===== config.mk =====
export PLATFORM = asap7
export DESIGN_NAME = riscv_timer_ctrl
export DESIGN_NICKNAME = d
export VERILOG_FILES = /design/src/rtl/riscv_timer_ctrl.sv
export SDC_FILE = /design/constraint.sdc
export NUM_CORES = 1
export LEC_CHECK = 0
export ABC_AREA = 1
export BUFFER_PORTS_ARGS = -buffer_cell BUFx3_ASAP7_75t_R
export CAP_MARGIN = 20
export CELL_PAD_IN_SITES_DETAIL_PLACEMENT = 0
export CELL_PAD_IN_SITES_GLOBAL_PLACEMENT = 1
export CORE_UTILIZATION = 49
export CORNER = WC
export CTS_CLUSTER_DIAMETER = 10
export DETAILED_ROUTE_END_ITERATION = 8
export HOLD_SLACK_MARGIN = 6.0
export PLACE_DENSITY = 0.91
export SKIP_CTS_REPAIR_TIMING = 1
export SYNTH_ARGS = -nofsm -noshare
export SYNTH_HDL_FRONTEND = slang
export SYNTH_SLANG_ARGS = --single-unit

===== constraint.sdc =====
# times in ps, capacitances in fF
create_clock -name clk -period 799 [get_ports clk]
set_input_delay 0 -clock clk [delete_from_list [all_inputs] [get_ports clk]]
set_output_delay 0 -clock clk [all_outputs]
set_load 1 [all_outputs]

===== src/rtl/riscv_timer_ctrl.sv =====
// Machine-timer front-end: prescaled counter tick, 64-bit compare with sticky irq, register port.
// Reads return 1 cycle after i_rd_en, irq rises 2 cycles after match; no backpressure, writes always accepted.
module riscv_timer_ctrl #(
  parameter int DIV_W = 16
) (
  input  logic             clk,
  input  logic             rst,
  input  logic [DIV_W-1:0] i_div,
  input  logic [63:0]      i_cnt_value,
  output logic             o_incr_en,
  input  logic             i_wr_en,
  input  logic [2:0]       i_wr_addr,
  input  logic [31:0]      i_wr_data,
  input  logic             i_rd_en,
  input  logic [2:0]       i_rd_addr,
  output logic [31:0]      o_rd_data,
  output logic             o_rd_valid,
  output logic             o_timer_irq
);

  localparam logic [2:0] ADDR_CMP_LO  = 3'd0;
  localparam logic [2:0] ADDR_CMP_HI  = 3'd1;
  localparam logic [2:0] ADDR_CTRL    = 3'd2;
  localparam logic [2:0] ADDR_STATUS  = 3'd3;
  localparam logic [2:0] ADDR_TIME_LO = 3'd4;
  localparam logic [2:0] ADDR_TIME_HI = 3'd5;

  logic [63:0]      cmp_q, cmp_d;
  logic             en_q, en_d;
  logic             irq_en_q, irq_en_d;
  logic             pending_q, pending_d;
  logic             hold_q, hold_d;
  logic [DIV_W-1:0] presc_q, presc_d;
  logic [31:0]      shadow_q, shadow_d;
  logic             incr_q, incr_d;
  logic [31:0]      rd_data_q, rd_data_d;
  logic             rd_valid_q, rd_valid_d;
  logic             irq_q, irq_d;

  logic wr_lo, wr_hi, wr_ctrl, irq_set, irq_clr;

  always_comb begin
    cmp_d      = cmp_q;
    en_d       = en_q;
    irq_en_d   = irq_en_q;
    hold_d     = hold_q;
    presc_d    = presc_q;
    shadow_d   = shadow_q;
    incr_d     = 1'b0;
    rd_data_d  = rd_data_q;
    rd_valid_d = i_rd_en;
    irq_d      = pending_q & irq_en_q;

    wr_lo   = i_wr_en && (i_wr_addr == ADDR_CMP_LO);
    wr_hi   = i_wr_en && (i_wr_addr == ADDR_CMP_HI);
    wr_ctrl = i_wr_en && (i_wr_addr == ADDR_CTRL);

    if (en_q) begin
      if (presc_q == i_div) begin
        presc_d = '0;
        incr_d  = 1'b1;
      end else begin
        presc_d = presc_q + 1'b1;
      end
    end else begin
      presc_d = '0;
    end

    // Hold masks the compare while the two halves of a new compare value are being written.
    irq_set   = irq_en_q && !hold_q && (i_cnt_value >= cmp_q);
    irq_clr   = wr_lo || wr_hi || (wr_ctrl && i_wr_data[2]);
    pending_d = irq_clr ? 1'b0 : (pending_q | irq_set);

    if (wr_lo) begin
      cmp_d[31:0] = i_wr_data;
      hold_d      = 1'b1;
    end
    if (wr_hi) begin
      cmp_d[63:32] = i_wr_data;
      hold_d       = 1'b0;
    end
    if (wr_ctrl) begin
      en_d     = i_wr_data[0];
      irq_en_d = i_wr_data[1];
    end

    if (i_rd_en) begin
      case (i_rd_addr)
        ADDR_CMP_LO:  rd_data_d = cmp_q[31:0];
        ADDR_CMP_HI:  rd_data_d = cmp_q[63:32];
        ADDR_CTRL:    rd_data_d = {30'd0, irq_en_q, en_q};
        ADDR_STATUS:  rd_data_d = {30'd0, hold_q, pending_q};
        ADDR_TIME_LO: begin
          rd_data_d = i_cnt_value[31:0];
          shadow_d  = i_cnt_value[63:32];
        end
        ADDR_TIME_HI: rd_data_d = shadow_q;
        default:      rd_data_d = 32'd0;
      endcase
    end
  end

  always_ff @(posedge clk) begin
    if (!rst) begin
      cmp_q      <= '1;
      en_q       <= 1'b0;
      irq_en_q   <= 1'b0;
      pending_q  <= 1'b0;
      hold_q     <= 1'b0;
      presc_q    <= '0;
      shadow_q   <= '0;
      incr_q     <= 1'b0;
      rd_data_q  <= '0;
      rd_valid_q <= 1'b0;
      irq_q      <= 1'b0;
    end else begin
      cmp_q      <= cmp_d;
      en_q       <= en_d;
      irq_en_q   <= irq_en_d;
      pending_q  <= pending_d;
      hold_q     <= hold_d;
      presc_q    <= presc_d;
      shadow_q   <= shadow_d;
      incr_q     <= incr_d;
      rd_data_q  <= rd_data_d;
      rd_valid_q <= rd_valid_d;
      irq_q      <= irq_d;
    end
  end

  assign o_incr_en   = incr_q;
  assign o_rd_data   = rd_data_q;
  assign o_rd_valid  = rd_valid_q;
  assign o_timer_irq = irq_q;

endmodule


# After elaboration in Yosys (flattened, before gate mapping)
# Cells that the tools add are included.
[word_totals]
reg_bits = 151
latchBits = 0
ram_bits = 0
rom_bits = 0
inputBits = 122
out_inout_bits = 35
wordCells = 44
n_memories = 0
[op_classes]
n_addsub = 1
n_mul = 0
div_mod_pow = 0
n_lt_le_gt_ge = 1
eq_ne = 8
n_shift = 0
mux = 2
n_bitwise = 4
reduce_logical = 16
[op_table]
columns = ["operator", "count"]
rows = [
  ["32-bit one-hot mux with 6 select lines", 1],
  ["64-bit greater-or-equal comparator", 1],
  ["16-bit by 1-bit adder with 16-bit output, second input constant", 1],
  ["16-bit equality test", 1],
  ["3-bit by 2-bit equality test with 1-bit output, second input constant", 3],
  ["3-bit by 1-bit equality test with 1-bit output, second input constant", 2],
  ["3-bit equality test, second input constant", 2],
  ["1-bit logical AND", 6],
  ["3-bit zero test", 2],
  ["2-bit AND reduction", 2],
  ["2-bit OR reduction", 2],
  ["3-bit OR reduction", 1],
  ["1-bit logical OR", 2],
  ["1-bit NOT", 2],
  ["1-bit AND", 1],
  ["1-bit zero test", 1],
  ["1-bit 2-to-1 mux", 1],
  ["1-bit bitwise OR", 1],
]

# Longest topological paths before layout
# Gate-level depths: netlist of the first run.
[logic_depth]
word_depth = 5
depth_mapped = 11
depth_no_buf = 11

# Worst setup path before layout of the first run
# No wires, ideal clock.
[synth_path]
path_kind = "reg-to-reg"
start = "reg presc_q[1]"
end = "reg presc_q[10]"
setup_ps = 29.1
t_arrival_ps = 370.6
required_time_ps = 769.9
slack_ps = 399.3
path_stages_with_launch = 10
path_buffers = 0
synth_period_minus_slack_ps = 399.7
cell_sequence = "DFFHQNx1 -> NOR2x2 -> AND3x2 -> NAND2x2 -> NOR2x2 -> NAND3x2 -> NOR2x2 -> NAND2x2 -> NAND2x1 -> AND3x2"
[synth_via]
elab_chain_len = 2
word_cells_on_any_way = 3
classes_between = "add/sub (1); eq/ne (1); reduce/logical (1)"
[synth_lines]
columns = ["element", "line", "rtl"]
rows = [
  ["from (decl)", "33", "logic [DIV_W-1:0] presc_q, presc_d;"],
  ["from (signal assigned)", "122", "presc_q <= presc_d;"],
  ["branches (longest 2 deep; another with 16-bit by 1-bit adder with 16-bit output)", "-", ""],
]
# Several ways; the timed one is not identified.
# A chain may end at the register's enable or synchronous reset.

# Final worst setup path of the first run
[layout_path]
start = "reg presc_q[5]"
end = "reg presc_q[12]"
# The elaborated chain is that of the path after synthesis.

==> results of run 1 <==
-- placed cells by master, fill, tap and decap left out, types with 3 or more instances in the layout --
| master | count |
|---|---|
| AND2x2 | 29 |
| AND3x1 | 20 |
| AND3x2 | 3 |
| AND4x1 | 4 |
| AO21x1 | 162 |
| AOI21x1 | 52 |
| AOI221x1 | 18 |
| AOI22x1 | 18 |
| BUFx10 | 16 |
| BUFx2 | 268 |
| BUFx24 | 4 |
| BUFx3 | 157 |
| DFFHQNx1 | 151 |
| INVx1 | 159 |
| INVx2 | 6 |
| INVx3 | 4 |
| MAJx2 | 26 |
| NAND2x1 | 100 |
| NAND2x2 | 3 |
| NAND3x2 | 3 |
| NOR2x1 | 33 |
| NOR2x2 | 3 |
| OA211x2 | 50 |
| OA21x2 | 9 |
| OAI21x1 | 15 |
| OAI22x1 | 16 |
| OR2x2 | 4 |
| XNOR2x2 | 18 |
| XOR2x2 | 51 |
-- kinds of logic after synthesis --
family,share of synthesized area (%)
AND/OR/NAND/NOR,15.58
buffers and inverters,10.86
XOR/XNOR,8.559
flip-flops,33.53
adder cells (fa/ha/maj),2.598
AO/OA/AOI/OAI,28.89
-- worst paths after layout --
path	from	to	depth (start not counted)
worst min register to register	pending_q	pending_q	1
worst max register to register	presc_q[5]	presc_q[12]	7
worst min-delay path	i_wr_data[19]	cmp_q[19]	3
worst max-delay path	presc_q[5]	presc_q[12]	7
-- registers in the layout, summed over array words and instances, names as in the netlist --
register,cells
o_incr_en,1
presc_q,16
o_rd_data,32
cmp_q,64
o_rd_valid,1
o_timer_irq,1
en_q,1
pending_q,1
irq_en_q,1
shadow_q,32
hold_q,1
-- final cells by class --
cell class	instances	area, um^2	area share, %
Multi-Input combinational cell	653	73.05	43.65
Timing Repair Buffer	424	33.29	19.89
Tap cell	120	3.499	2.091
Sequential cell	151	44.03	26.31
Inverter	166	7.392	4.417
Clock buffer	26	5.570	3.328
Clock inverter	6	0.5249	0.3136
-- worst max-delay path, cell delays in order, from the launching register on --
cell	delay, ps
DFFHQNx1	120
XOR2x2	66
AND4x1	40
AND2x2	32
INVx1	12
OA21x2	64
INVx1	49
NOR2x1	28
-- synth_stat cells, types with 5 or more instances --
master	n
NOR2x1	33
OAI22x1	16
INVx1	164
OAI21x1	15
AOI221x1	18
OA211x2	50
AND3x1	20
BUFx6f	5
OA21x2	9
AO21x1	162
AOI21x1	52
AND2x2	29
BUFx2	78
MAJx2	26
AOI22x1	18
XOR2x2	51
DFFHQNx1	151
NAND2x1	100
XNOR2x2	18
BUFx3	5
-- per-stage QoR --
step / hold WS [ps] / worst slack (ps) / total power [mW]
after floorplan: 13.62 / 399.3 / 0.2502
after global placement: 43.25 / 357.8 / 0.2729
after detailed placement: 43.12 / 352.3 / 0.2733
after CTS: -90.49 / 372.2 / 0.4577
after global routing: -70.83 / 362.3 / 0.4856
final: -65.56 / 374.2 / 0.4748
-- per-layer routing --
metal  wire, um  up-vias  global-route usage (%)
M7            0        -                       0
M4          311      116                   2.427
M3         1512      653                   20.25
M6            0        0                       0
M1            -     4179                       -
M5          107        0                   2.826
M2         1160     5624                   24.46
-- where the power goes --
part | internal [mW] | switching [mW] | leakage [nW]
clock network | 0.118 | 0.0714 | 124
registers | 0.185 | 0.00558 | 445
logic | 0.0529 | 0.0400 | 1510
==> impl_results.md, run 1 <==
- Status: complete, but fails checks
- Failing checks: negative hold slack
- I/O Buffers: 156
- Tightest Pin Transition: 259.5 ps
- Syn-to-layout area delta: 27.42%
- Syn_nets: 1181
- Highest net fanout along the worst path: 14
- CTS tree: built
- Die Width: 18.37 um
- Layout Cell Area excl Fill: 167.3 um^2
- Final hold viol count: 58
- Post-DR vias/cell: 6.838
- Antenna viol nets, final: 0
- First-pass GRT wire length: 4423 um
- Total number of yosys warnings: 1
- Vias in the first global route: 8747
- DP HPWL: 2032 um
- Largest net degree at the start of global routing: 60
- Remaining Overflow, GRT: 0
- Skew-Pair Late Insertion Delay: 126 ps
- Row count: 60
- Fin crit period: 424.8 ps
- # setup viols final: 0
- Post-synth top area cell: DFFHQNx1
- Endpoint class of the critical path: flip-flop
- TNS Setup: 0 ps
- Max_cap viols: 0
- Register area share after synthesis: 33.53%
- Slew Viols, Final: 0
- CP arrival: 538 ps
- Worst-path clk slew: 26 ps
- P_leak: 2081 nW
- Synth top area cells: DFFHQNx1, AO21x1, NAND2x1, XOR2x2, INVx1
- Post-Syn Instances: 1059
- Share of cells above drive strength 1: 46.63%
- Power Density: 2837 nW/um^2
- Placed Instances: 1254
- CP Launch Type: flip-flop
- Fmax: 2354 MHz
- Post-placement cell area: 142.3 um^2
- Worst Hold Class: in2reg
- I/O pins: 157
- # H-tree levels: 4
- Final period utilization: 53.17%
- Mapped cell area: 131.3 um^2
- Share of synthesized registers carrying an async set or reset: 0%
- Routed wire length: 3091 um
- Post-synth cell types: 38
- Max Clock Skew: 8.960 ps
- Die ar.: 337.5 um^2
- Wire per inst: 1.999 um
- FF-to-FF setup slack: 374 ps
- Avg Inst Size Synth: 0.1240 um^2
- Crit Path Category: reg2reg
- Num CTS Buffers: 17
- Initial Util: 49.71%
- Remaining routing DRC violations: 0
- Worst vdd ir: 1.243 mV
- Share of the synthesized area in the top cell type: 33.53%
- # fillers: 1364
- Primary FF master, synth: DFFHQNx1
- TritonCTS Sinks: 151
- Slew HR: 18.92%
- Utilization after layout: 63.34%
- Final nets: 1535
- Die H: 18.37 um
- Worst EP required: 912 ps
- Finished Layout Cells: 1546
- Starting DRT DRC Count: 186
- #FFs+latches synth: 151
- GPL Wtd Cong: 0.5437
- RSZ-0062 raised after global routing: false
- All-layer global routing usage: 10.22%
- Longest Clk Path Bufs: 2
- Final hold slack: -65.56 ps
- Root buffer cell: BUFx4
- Via Count: 10570
- Total iterations of the first detailed-routing run: 4
- Core area: 264.2 um^2
- Ant. Diodes: 0
No activity file was read; power rests on OpenSTA's default activity.
==> inputs of run 2 (changes only) <==
--- a/config.mk
+++ b/config.mk
@@ -5,17 +5,17 @@
 export SDC_FILE = /design/constraint.sdc
 export NUM_CORES = 1
 export LEC_CHECK = 0
-export ABC_AREA = 1
+export ABC_AREA = 0
 export BUFFER_PORTS_ARGS = -buffer_cell BUFx3_ASAP7_75t_R
 export CAP_MARGIN = 20
 export CELL_PAD_IN_SITES_DETAIL_PLACEMENT = 0
 export CELL_PAD_IN_SITES_GLOBAL_PLACEMENT = 1
-export CORE_UTILIZATION = 49
+export CORE_UTILIZATION = 45
 export CORNER = WC
 export CTS_CLUSTER_DIAMETER = 10
 export DETAILED_ROUTE_END_ITERATION = 8
 export HOLD_SLACK_MARGIN = 6.0
-export PLACE_DENSITY = 0.91
+export PLACE_DENSITY = 0.85
 export SKIP_CTS_REPAIR_TIMING = 1
 export SYNTH_ARGS = -nofsm -noshare
 export SYNTH_HDL_FRONTEND = slang
==> constraint.sdc (replaced) <==
# times in ps, capacitances in fF
create_clock -name clk -period 397 [get_ports clk]
set_input_delay 0 -clock clk [delete_from_list [all_inputs] [get_ports clk]]
set_output_delay 0 -clock clk [all_outputs]
set_load 1 [all_outputs]
==> run 2 against run 1 <==
Die area is 6.3% higher. First-iteration DRC count rose by 50%. Critical path type unchanged. Register-to-register slack worse by 460 ps. The run ends with negative hold slack, negative setup slack unresolved. Hold slack got worse by 4.8 ps. Largest cell class unchanged. Sequential share of layout area shrank 0.64 points. Sequential power up 97%.
==> impl_results.md, run 2 <==
- R2r startpoint: presc_q[0] (was presc_q[5])
- Fmax: 2078 MHz (was 2354 MHz)
- FF-to-FF setup slack: -84 ps (was 374 ps)
- Largest net degree at the start of global routing: 66 (was 60)
- Ant. Diodes: 0 (unchanged)
- Sw power: 0.2248 mW (was 0.1170 mW)
- Combinational power share: 17.9% (was 19.9%)
- Tightest Pin Transition: 202.8 ps (was 259.5 ps)
- I/O pins: 157 (unchanged)
- GPL Wtd Cong: 0.5513 (was 0.5437)
- Worst Hold Class: in2reg (unchanged)
- Longest Clk Path Bufs: 2 (unchanged)
- Register area share after synthesis: 34.09% (was 33.53%)
- Cell Int Power: 0.7271 mW (was 0.3557 mW)
- Setup slack after layout: -84.24 ps (was 374.2 ps)
- Status: complete, but fails checks (unchanged)
- Most common library cells after synthesis: NAND2x1, DFFHQNx1, BUFx2 (was INVx1, AO21x1, DFFHQNx1)
- Synth top area cells: DFFHQNx1, NAND2x1, OA211x2, XOR2x2, BUFx2 (was DFFHQNx1, AO21x1, NAND2x1, XOR2x2, INVx1)
- Max Clock Skew: 9.298 ps (was 8.960 ps)
- Vias in the first global route: 8955 (was 8747)
- Worst EP required: 509 ps (was 912 ps)
- Finished Layout Cells: 1594 (was 1546)
- CP endpoint: presc_q[15] (was presc_q[12])
- Highest net fanout along the worst path: 2 (was 14)
- Post-Syn Instances: 1041 (was 1059)
- Reg power frac: 39.5% (was 40.3%)
- # setup viols final: 17 (was 0)
- Max reg flops: 64 (unchanged)
- TNS Setup: -429.7 ps (was 0 ps)
- Root buffer cell: BUFx4 (unchanged)
- Total iterations of the first detailed-routing run: 6 (was 4)
- Commonest cells after routing, fill and taps aside: BUFx2, NAND2x1, BUFx3 (was BUFx2, AO21x1, INVx1)
- Most common cell after layout, fill and taps aside: BUFx2 (unchanged)
- Crit Path Category: reg2reg (unchanged)
- Post-synth top area cell: DFFHQNx1 (unchanged)
- Endpoint class of the critical path: flip-flop (unchanged)
- All-layer global routing usage: 9.958% (was 10.22%)
- Total number of yosys warnings: 1 (unchanged)
- TritonCTS Sinks: 151 (unchanged)
- Clk network pwr share: 42.6% (was 39.8%)
- Final period utilization: 121.2% (was 53.17%)
- #FFs+latches synth: 151 (unchanged)
- Core area: 282.9 um^2 (was 264.2 um^2)
- Max_cap viols: 0 (unchanged)
- CTS tree: built (unchanged)
- Initial Util: 45.65% (was 49.71%)
- Placed Instances: 1294 (was 1254)
- Via Count: 10950 (was 10570)
- Wire per inst: 2.013 um (was 1.999 um)
- Post-DR vias/cell: 6.868 (was 6.838)
- Antenna viol nets, final: 0 (unchanged)
- Post-synth cell types: 30 (was 38)
- Mapped cell area: 129.2 um^2 (was 131.3 um^2)
- Failing checks: negative hold slack, negative setup slack (was negative hold slack)
- I/O Buffers: 156 (unchanged)
- Primary FF master, synth: DFFHQNx1 (unchanged)
- Largest reg by FF count: cmp_q (unchanged)
- Slew HR: 36.62% (was 18.92%)
- Slew Viols, Final: 0 (unchanged)
- Remaining Overflow, GRT: 0 (unchanged)
- Row count: 62 (was 60)
- P_leak: 2377 nW (was 2081 nW)
- Fin crit period: 481.2 ps (was 424.8 ps)
- Num CTS Buffers: 17 (unchanged)
- Reg-to-Reg End: presc_q[15] (was presc_q[12])
- Critical path origin: presc_q[0] (was presc_q[5])
- Skew-Pair Late Insertion Delay: 126 ps (about the same)
- Worst-path clk slew: 26 ps (about the same)
- Share of the synthesized area in the top cell type: 34.09% (was 33.53%)
- DP HPWL: 2232 um (was 2032 um)
- Most common cell in the netlist: NAND2x1 (was INVx1)
- Syn_nets: 1163 (was 1181)
- Die ar.: 358.8 um^2 (was 337.5 um^2)
- Routed wire length: 3209 um (was 3091 um)
- Share of cells above drive strength 1: 52.72% (was 46.63%)
- RSZ-0062 raised after global routing: true (was false)
- Share of synthesized registers carrying an async set or reset: 0% (unchanged)
- Power Density: 5563 nW/um^2 (was 2837 nW/um^2)
- Remaining routing DRC violations: 0 (unchanged)
- First-pass GRT wire length: 4560 um (was 4423 um)
- Final hold viol count: 45 (was 58)
- Sw Ratio: 23.56% (was 24.65%)
- CP arrival: 593 ps (was 538 ps)
- Die Width: 18.94 um (was 18.37 um)
- Syn-to-layout area delta: 32.81% (was 27.42%)
- Worst vdd ir: 2.563 mV (was 1.243 mV)
- Starting DRT DRC Count: 279 (was 186)
- Final hold slack: -70.41 ps (was -65.56 ps)
- Worst reg2reg path depth: 7 (unchanged)
- Final nets: 1581 (was 1535)
- # H-tree levels: 4 (unchanged)
- CP Launch Type: flip-flop (unchanged)
- Die H: 18.94 um (was 18.37 um)
- Avg Inst Size Synth: 0.1241 um^2 (was 0.1240 um^2)
run 2: kinds of logic (layout without fill, tap and decap cells):
| group | count (synthesis) | after routing | synth area share (%) |
|---|---|---|---|
| flops | 151 | 151 | 34.09 |
| simple gates | 351 | 351 | 24.09 |
| compound gates | 267 | 267 | 23.06 |
| buf+inv | 193 | 622 | 9.380 |
| fa+ha+maj | 19 | 19 | 1.930 |
| xor+xnor | 60 | 60 | 7.450 |
run 2: how the worst min path moves through the flow:
stage               depth (start not counted)    startpoint  slack (ps)   endpoint
floorplan                                   3  i_wr_data[0]          27   cmp_q[0]
global placement                            4  i_wr_data[7]          54  cmp_q[39]
detailed placement                          4  i_wr_data[3]          56   cmp_q[3]
CTS                                         4  i_wr_data[9]         -79   cmp_q[9]
global route                                4  i_wr_data[2]         -74  cmp_q[34]
finish                                      4  i_wr_data[2]         -70  cmp_q[34]
run 2: critical path, cell delays in order, from the launching register on:
cell and delay [ps]:
DFFHQNx1 82, OR5x1 82, OR4x1 60, OR5x1 72, OR2x2 42, OR3x1 49
XOR2x2 51, AND2x2 28
run 2: power by group through the flow:
stage	combinational, mW	sequential (mW)	clock, mW
floorplan	0.0942	0.390	0
global placement	0.141	0.389	0
detailed placement	0.141	0.389	0
CTS	0.142	0.377	0.407
global route	0.178	0.378	0.418
finish	0.171	0.377	0.406
run 2: area by class of cell:
type                            count  area (um^2)
Clock buffer                       25        6.036
Clock inverter                      5       0.4374
Fill cell                        1507        111.4
Inverter                           67        2.974
Multi-Input combinational cell    697        73.03
Sequential cell                   151        44.03
Tap cell                          124        3.616
Timing Repair Buffer              525        41.42
run 2: metal layers:
layer / up-vias / track usage (%) / routed length, um
M1: 4350 / - / -
M2: 5847 / 23.30 / 1246
M3: 641 / 19.14 / 1538
M4: 109 / 3.203 / 304
M5: 0 / 3.112 / 120
M6: 0 / 0 / 0
M7: - / 0 / 0
run 2: metrics by stage:
stage	setup WS, ps	total power [mW]	util (%)	instance area [um^2]
CTS	-88.67	0.9257	53.63	151.7
global placement	-86.05	0.5294	51.34	145.3
finish	-84.24	0.9543	60.63	171.5
detailed placement	-87.30	0.5300	51.34	145.3
floorplan	-156.8	0.4839	-	129.2
global route	-96.10	0.9739	60.63	171.5
==> inputs of run 3 (changes only) <==
--- a/config.mk
+++ b/config.mk
@@ -10,12 +10,13 @@
 export CAP_MARGIN = 20
 export CELL_PAD_IN_SITES_DETAIL_PLACEMENT = 0
 export CELL_PAD_IN_SITES_GLOBAL_PLACEMENT = 1
-export CORE_UTILIZATION = 45
+export CORE_UTILIZATION = 46
 export CORNER = WC
+export CTS_BUF_LIST = BUFx4_ASAP7_75t_R BUFx8_ASAP7_75t_R
 export CTS_CLUSTER_DIAMETER = 10
 export DETAILED_ROUTE_END_ITERATION = 8
 export HOLD_SLACK_MARGIN = 6.0
-export PLACE_DENSITY = 0.85
+export PLACE_DENSITY = 0.86
 export SKIP_CTS_REPAIR_TIMING = 1
 export SYNTH_ARGS = -nofsm -noshare
 export SYNTH_HDL_FRONTEND = slang
==> run 3 against run 2 <==
The run still ends with negative hold slack, negative setup slack unresolved. Critical path type unchanged. Highest routed layer unchanged. Design area is 1.0% lower. Sequential power about the same. Sequential cell count stayed put. Global-route usage is 0.094 points higher. Hold slack improved by 41 ps. Critical path depth unchanged. Maximum frequency down 0.96%. Critical endpoint unchanged. Register-to-register slack got worse by 5 ps. Combinational power barely moved.
==> impl_results.md, run 3 (synthesis results as in run 2) <==
- CP arrival: 583 ps (was 593 ps)
- TNS Setup: -563.3 ps (was -429.7 ps)
- Share of cells above drive strength 1: 52.91% (was 52.72%)
- Crit-path max cell delay: 82 ps (about the same)
- Slew HR: 35.25% (was 36.62%)
- Row count: 61 (was 62)
- All-layer global routing usage: 10.05% (was 9.958%)
- Worst-path clk slew: 27 ps (was 26 ps)
- Most used cell, CP: OR5x1 (unchanged)
- Worst EP required: 494 ps (was 509 ps)
- Remaining routing DRC violations: 0 (unchanged)
- Buf/Inv on CP: 0 (unchanged)
- Ant. Diodes: 0 (unchanged)
- Power Density: 4826 nW/um^2 (was 5563 nW/um^2)
- Fmax: 2058 MHz (was 2078 MHz)
- First-pass GRT wire length: 4441 um (was 4560 um)
- Wire per inst: 1.981 um (was 2.013 um)
- DP HPWL: 2219 um (was 2232 um)
- Starting DRT DRC Count: 203 (was 279)
- Fin crit period: 485.9 ps (was 481.2 ps)
- I/O Buffers: 156 (unchanged)
- Post-DR vias/cell: 6.850 (was 6.868)
- Finished Layout Cells: 1598 (was 1594)
- Worst path cell trace: OR5x1 -> OR4x1 -> OR5x1 -> OR2x2 -> OR3x1 -> XOR2x2 -> AND2x2 (unchanged)
- GPL Wtd Cong: 0.5602 (was 0.5513)
- CP Launch Type: flip-flop (unchanged)
- Failing checks: negative hold slack, negative setup slack (unchanged)
- Slew Viols, Final: 0 (unchanged)
- Final hold slack: -29.05 ps (was -70.41 ps)
- Worst vdd ir: 2.270 mV (was 2.563 mV)
- # H-tree levels: 4 (unchanged)
- Setup slack after layout: -88.88 ps (was -84.24 ps)
- Max_cap viols: 0 (unchanged)
- Routed wire length: 3165 um (was 3209 um)
- Antenna viol nets, final: 0 (unchanged)
- Die ar.: 351.8 um^2 (was 358.8 um^2)
- Commonest cells after routing, fill and taps aside: BUFx2, NAND2x1, BUFx3 (unchanged)
- Worst Hold Class: in2reg (unchanged)
- Vias in the first global route: 8865 (was 8955)
- Final hold viol count: 30 (was 45)
- Skew-Pair Late Insertion Delay: 118 ps (was 126 ps)
- Endpoint class of the critical path: flip-flop (unchanged)
- Max reg flops: 64 (unchanged)
- Final period utilization: 122.4% (was 121.2%)
- Slowest CP cell: DFFHQNx1 (was OR5x1)
- Crit Path Category: reg2reg (unchanged)
- Num CTS Buffers: 17 (unchanged)
- TritonCTS Sinks: 151 (unchanged)
- Largest reg by FF count: cmp_q (unchanged)
- Most common cell after layout, fill and taps aside: BUFx2 (unchanged)
- Remaining Overflow, GRT: 0 (unchanged)
- P_leak: 2311 nW (was 2377 nW)
- Longest Clk Path Bufs: 2 (unchanged)
- Highest net fanout along the worst path: 2 (unchanged)
- Tightest Pin Transition: 207.2 ps (was 202.8 ps)
- Die Width: 18.76 um (was 18.94 um)
- I/O pins: 157 (unchanged)
- RSZ-0062 raised after global routing: true (unchanged)
- Initial Util: 47.00% (was 45.65%)
- Crit path max-delay family: simple AND/OR/NAND/NOR gates (unchanged)
- Via Count: 10950 (about the same)
- Status: complete, but fails checks (unchanged)
- Syn-to-layout area delta: 31.46% (was 32.81%)
- Total iterations of the first detailed-routing run: 4 (was 6)
- Largest net degree at the start of global routing: 50 (was 66)
- Core area: 274.8 um^2 (was 282.9 um^2)
- Placed Instances: 1295 (was 1294)
- Max Clock Skew: 8.732 ps (was 9.298 ps)
- PnR Total Power: 0.8194 mW (was 0.9543 mW)
- Utilization after layout: 61.79% (was 60.63%)
- # setup viols final: 17 (unchanged)
- Root buffer cell: BUFx4 (unchanged)
- Final nets: 1585 (was 1581)
- CTS tree: built (unchanged)
- Die H: 18.76 um (was 18.94 um)
==> run 3: path summary, 6_finish.rpt <==
check | slack, ps | from | cells past startpoint | to
hold / removal | -29 | i_cnt_value[0] | 3 | o_rd_data[0]
hold reg to reg | 103 | presc_q[12] | 2 | presc_q[12]
setup reg to reg | -89 | presc_q[4] | 7 | presc_q[15]
setup / recovery | -89 | presc_q[4] | 7 | presc_q[15]
==> run 3: through the flow <==
| step | setup slack [ps] | cell area (um^2) |
|---|---|---|
| after floorplan | -156.8 | 129.2 |
| after global placement | -85.74 | 145.2 |
| after detailed placement | -88.56 | 145.2 |
| after CTS | -86.79 | 149.9 |
| after global routing | -95.45 | 169.8 |
| final | -88.88 | 169.8 |
==> run 3: report_power, final <==
group	total, mW	switching [mW]	internal, mW
combinational	0.170	0.0719	0.0963
sequential	0.377	0.00737	0.369
clock	0.273	0.145	0.128
==> run 3: area by class of cell <==
cell class                 instances  area, um^2
fill                            1480       105.0
multi-input combinational        697       73.03
sequential                       151       44.03
timing repair buffer             529       41.55
tap                              122       3.558
clock buffer                      18       3.003
inverter                          67       2.974
clock inverter                    14       1.648
==> run 3: worst register-to-register path, delay by kind of cell, from the launching register on <==
kind | cells | stage delay, ps
AND/OR/NAND/NOR | 6 | 333
flip-flops | 1 | 82
XOR/XNOR | 1 | 52
==> run 3: layer usage <==
layer / vias to the layer above / routed length (um) / share of wire (%) / global-route usage, %
M7: - / 0 / 0 / 0
M2: 5792 / 1199 / 38 / 23.42
M6: 0 / 0 / 0 / 0
M5: 0 / 117 / 3.7 / 3.159
M1: 4360 / - / - / -
M3: 674 / 1498 / 47 / 19.47
M4: 120 / 349 / 11 / 3.262
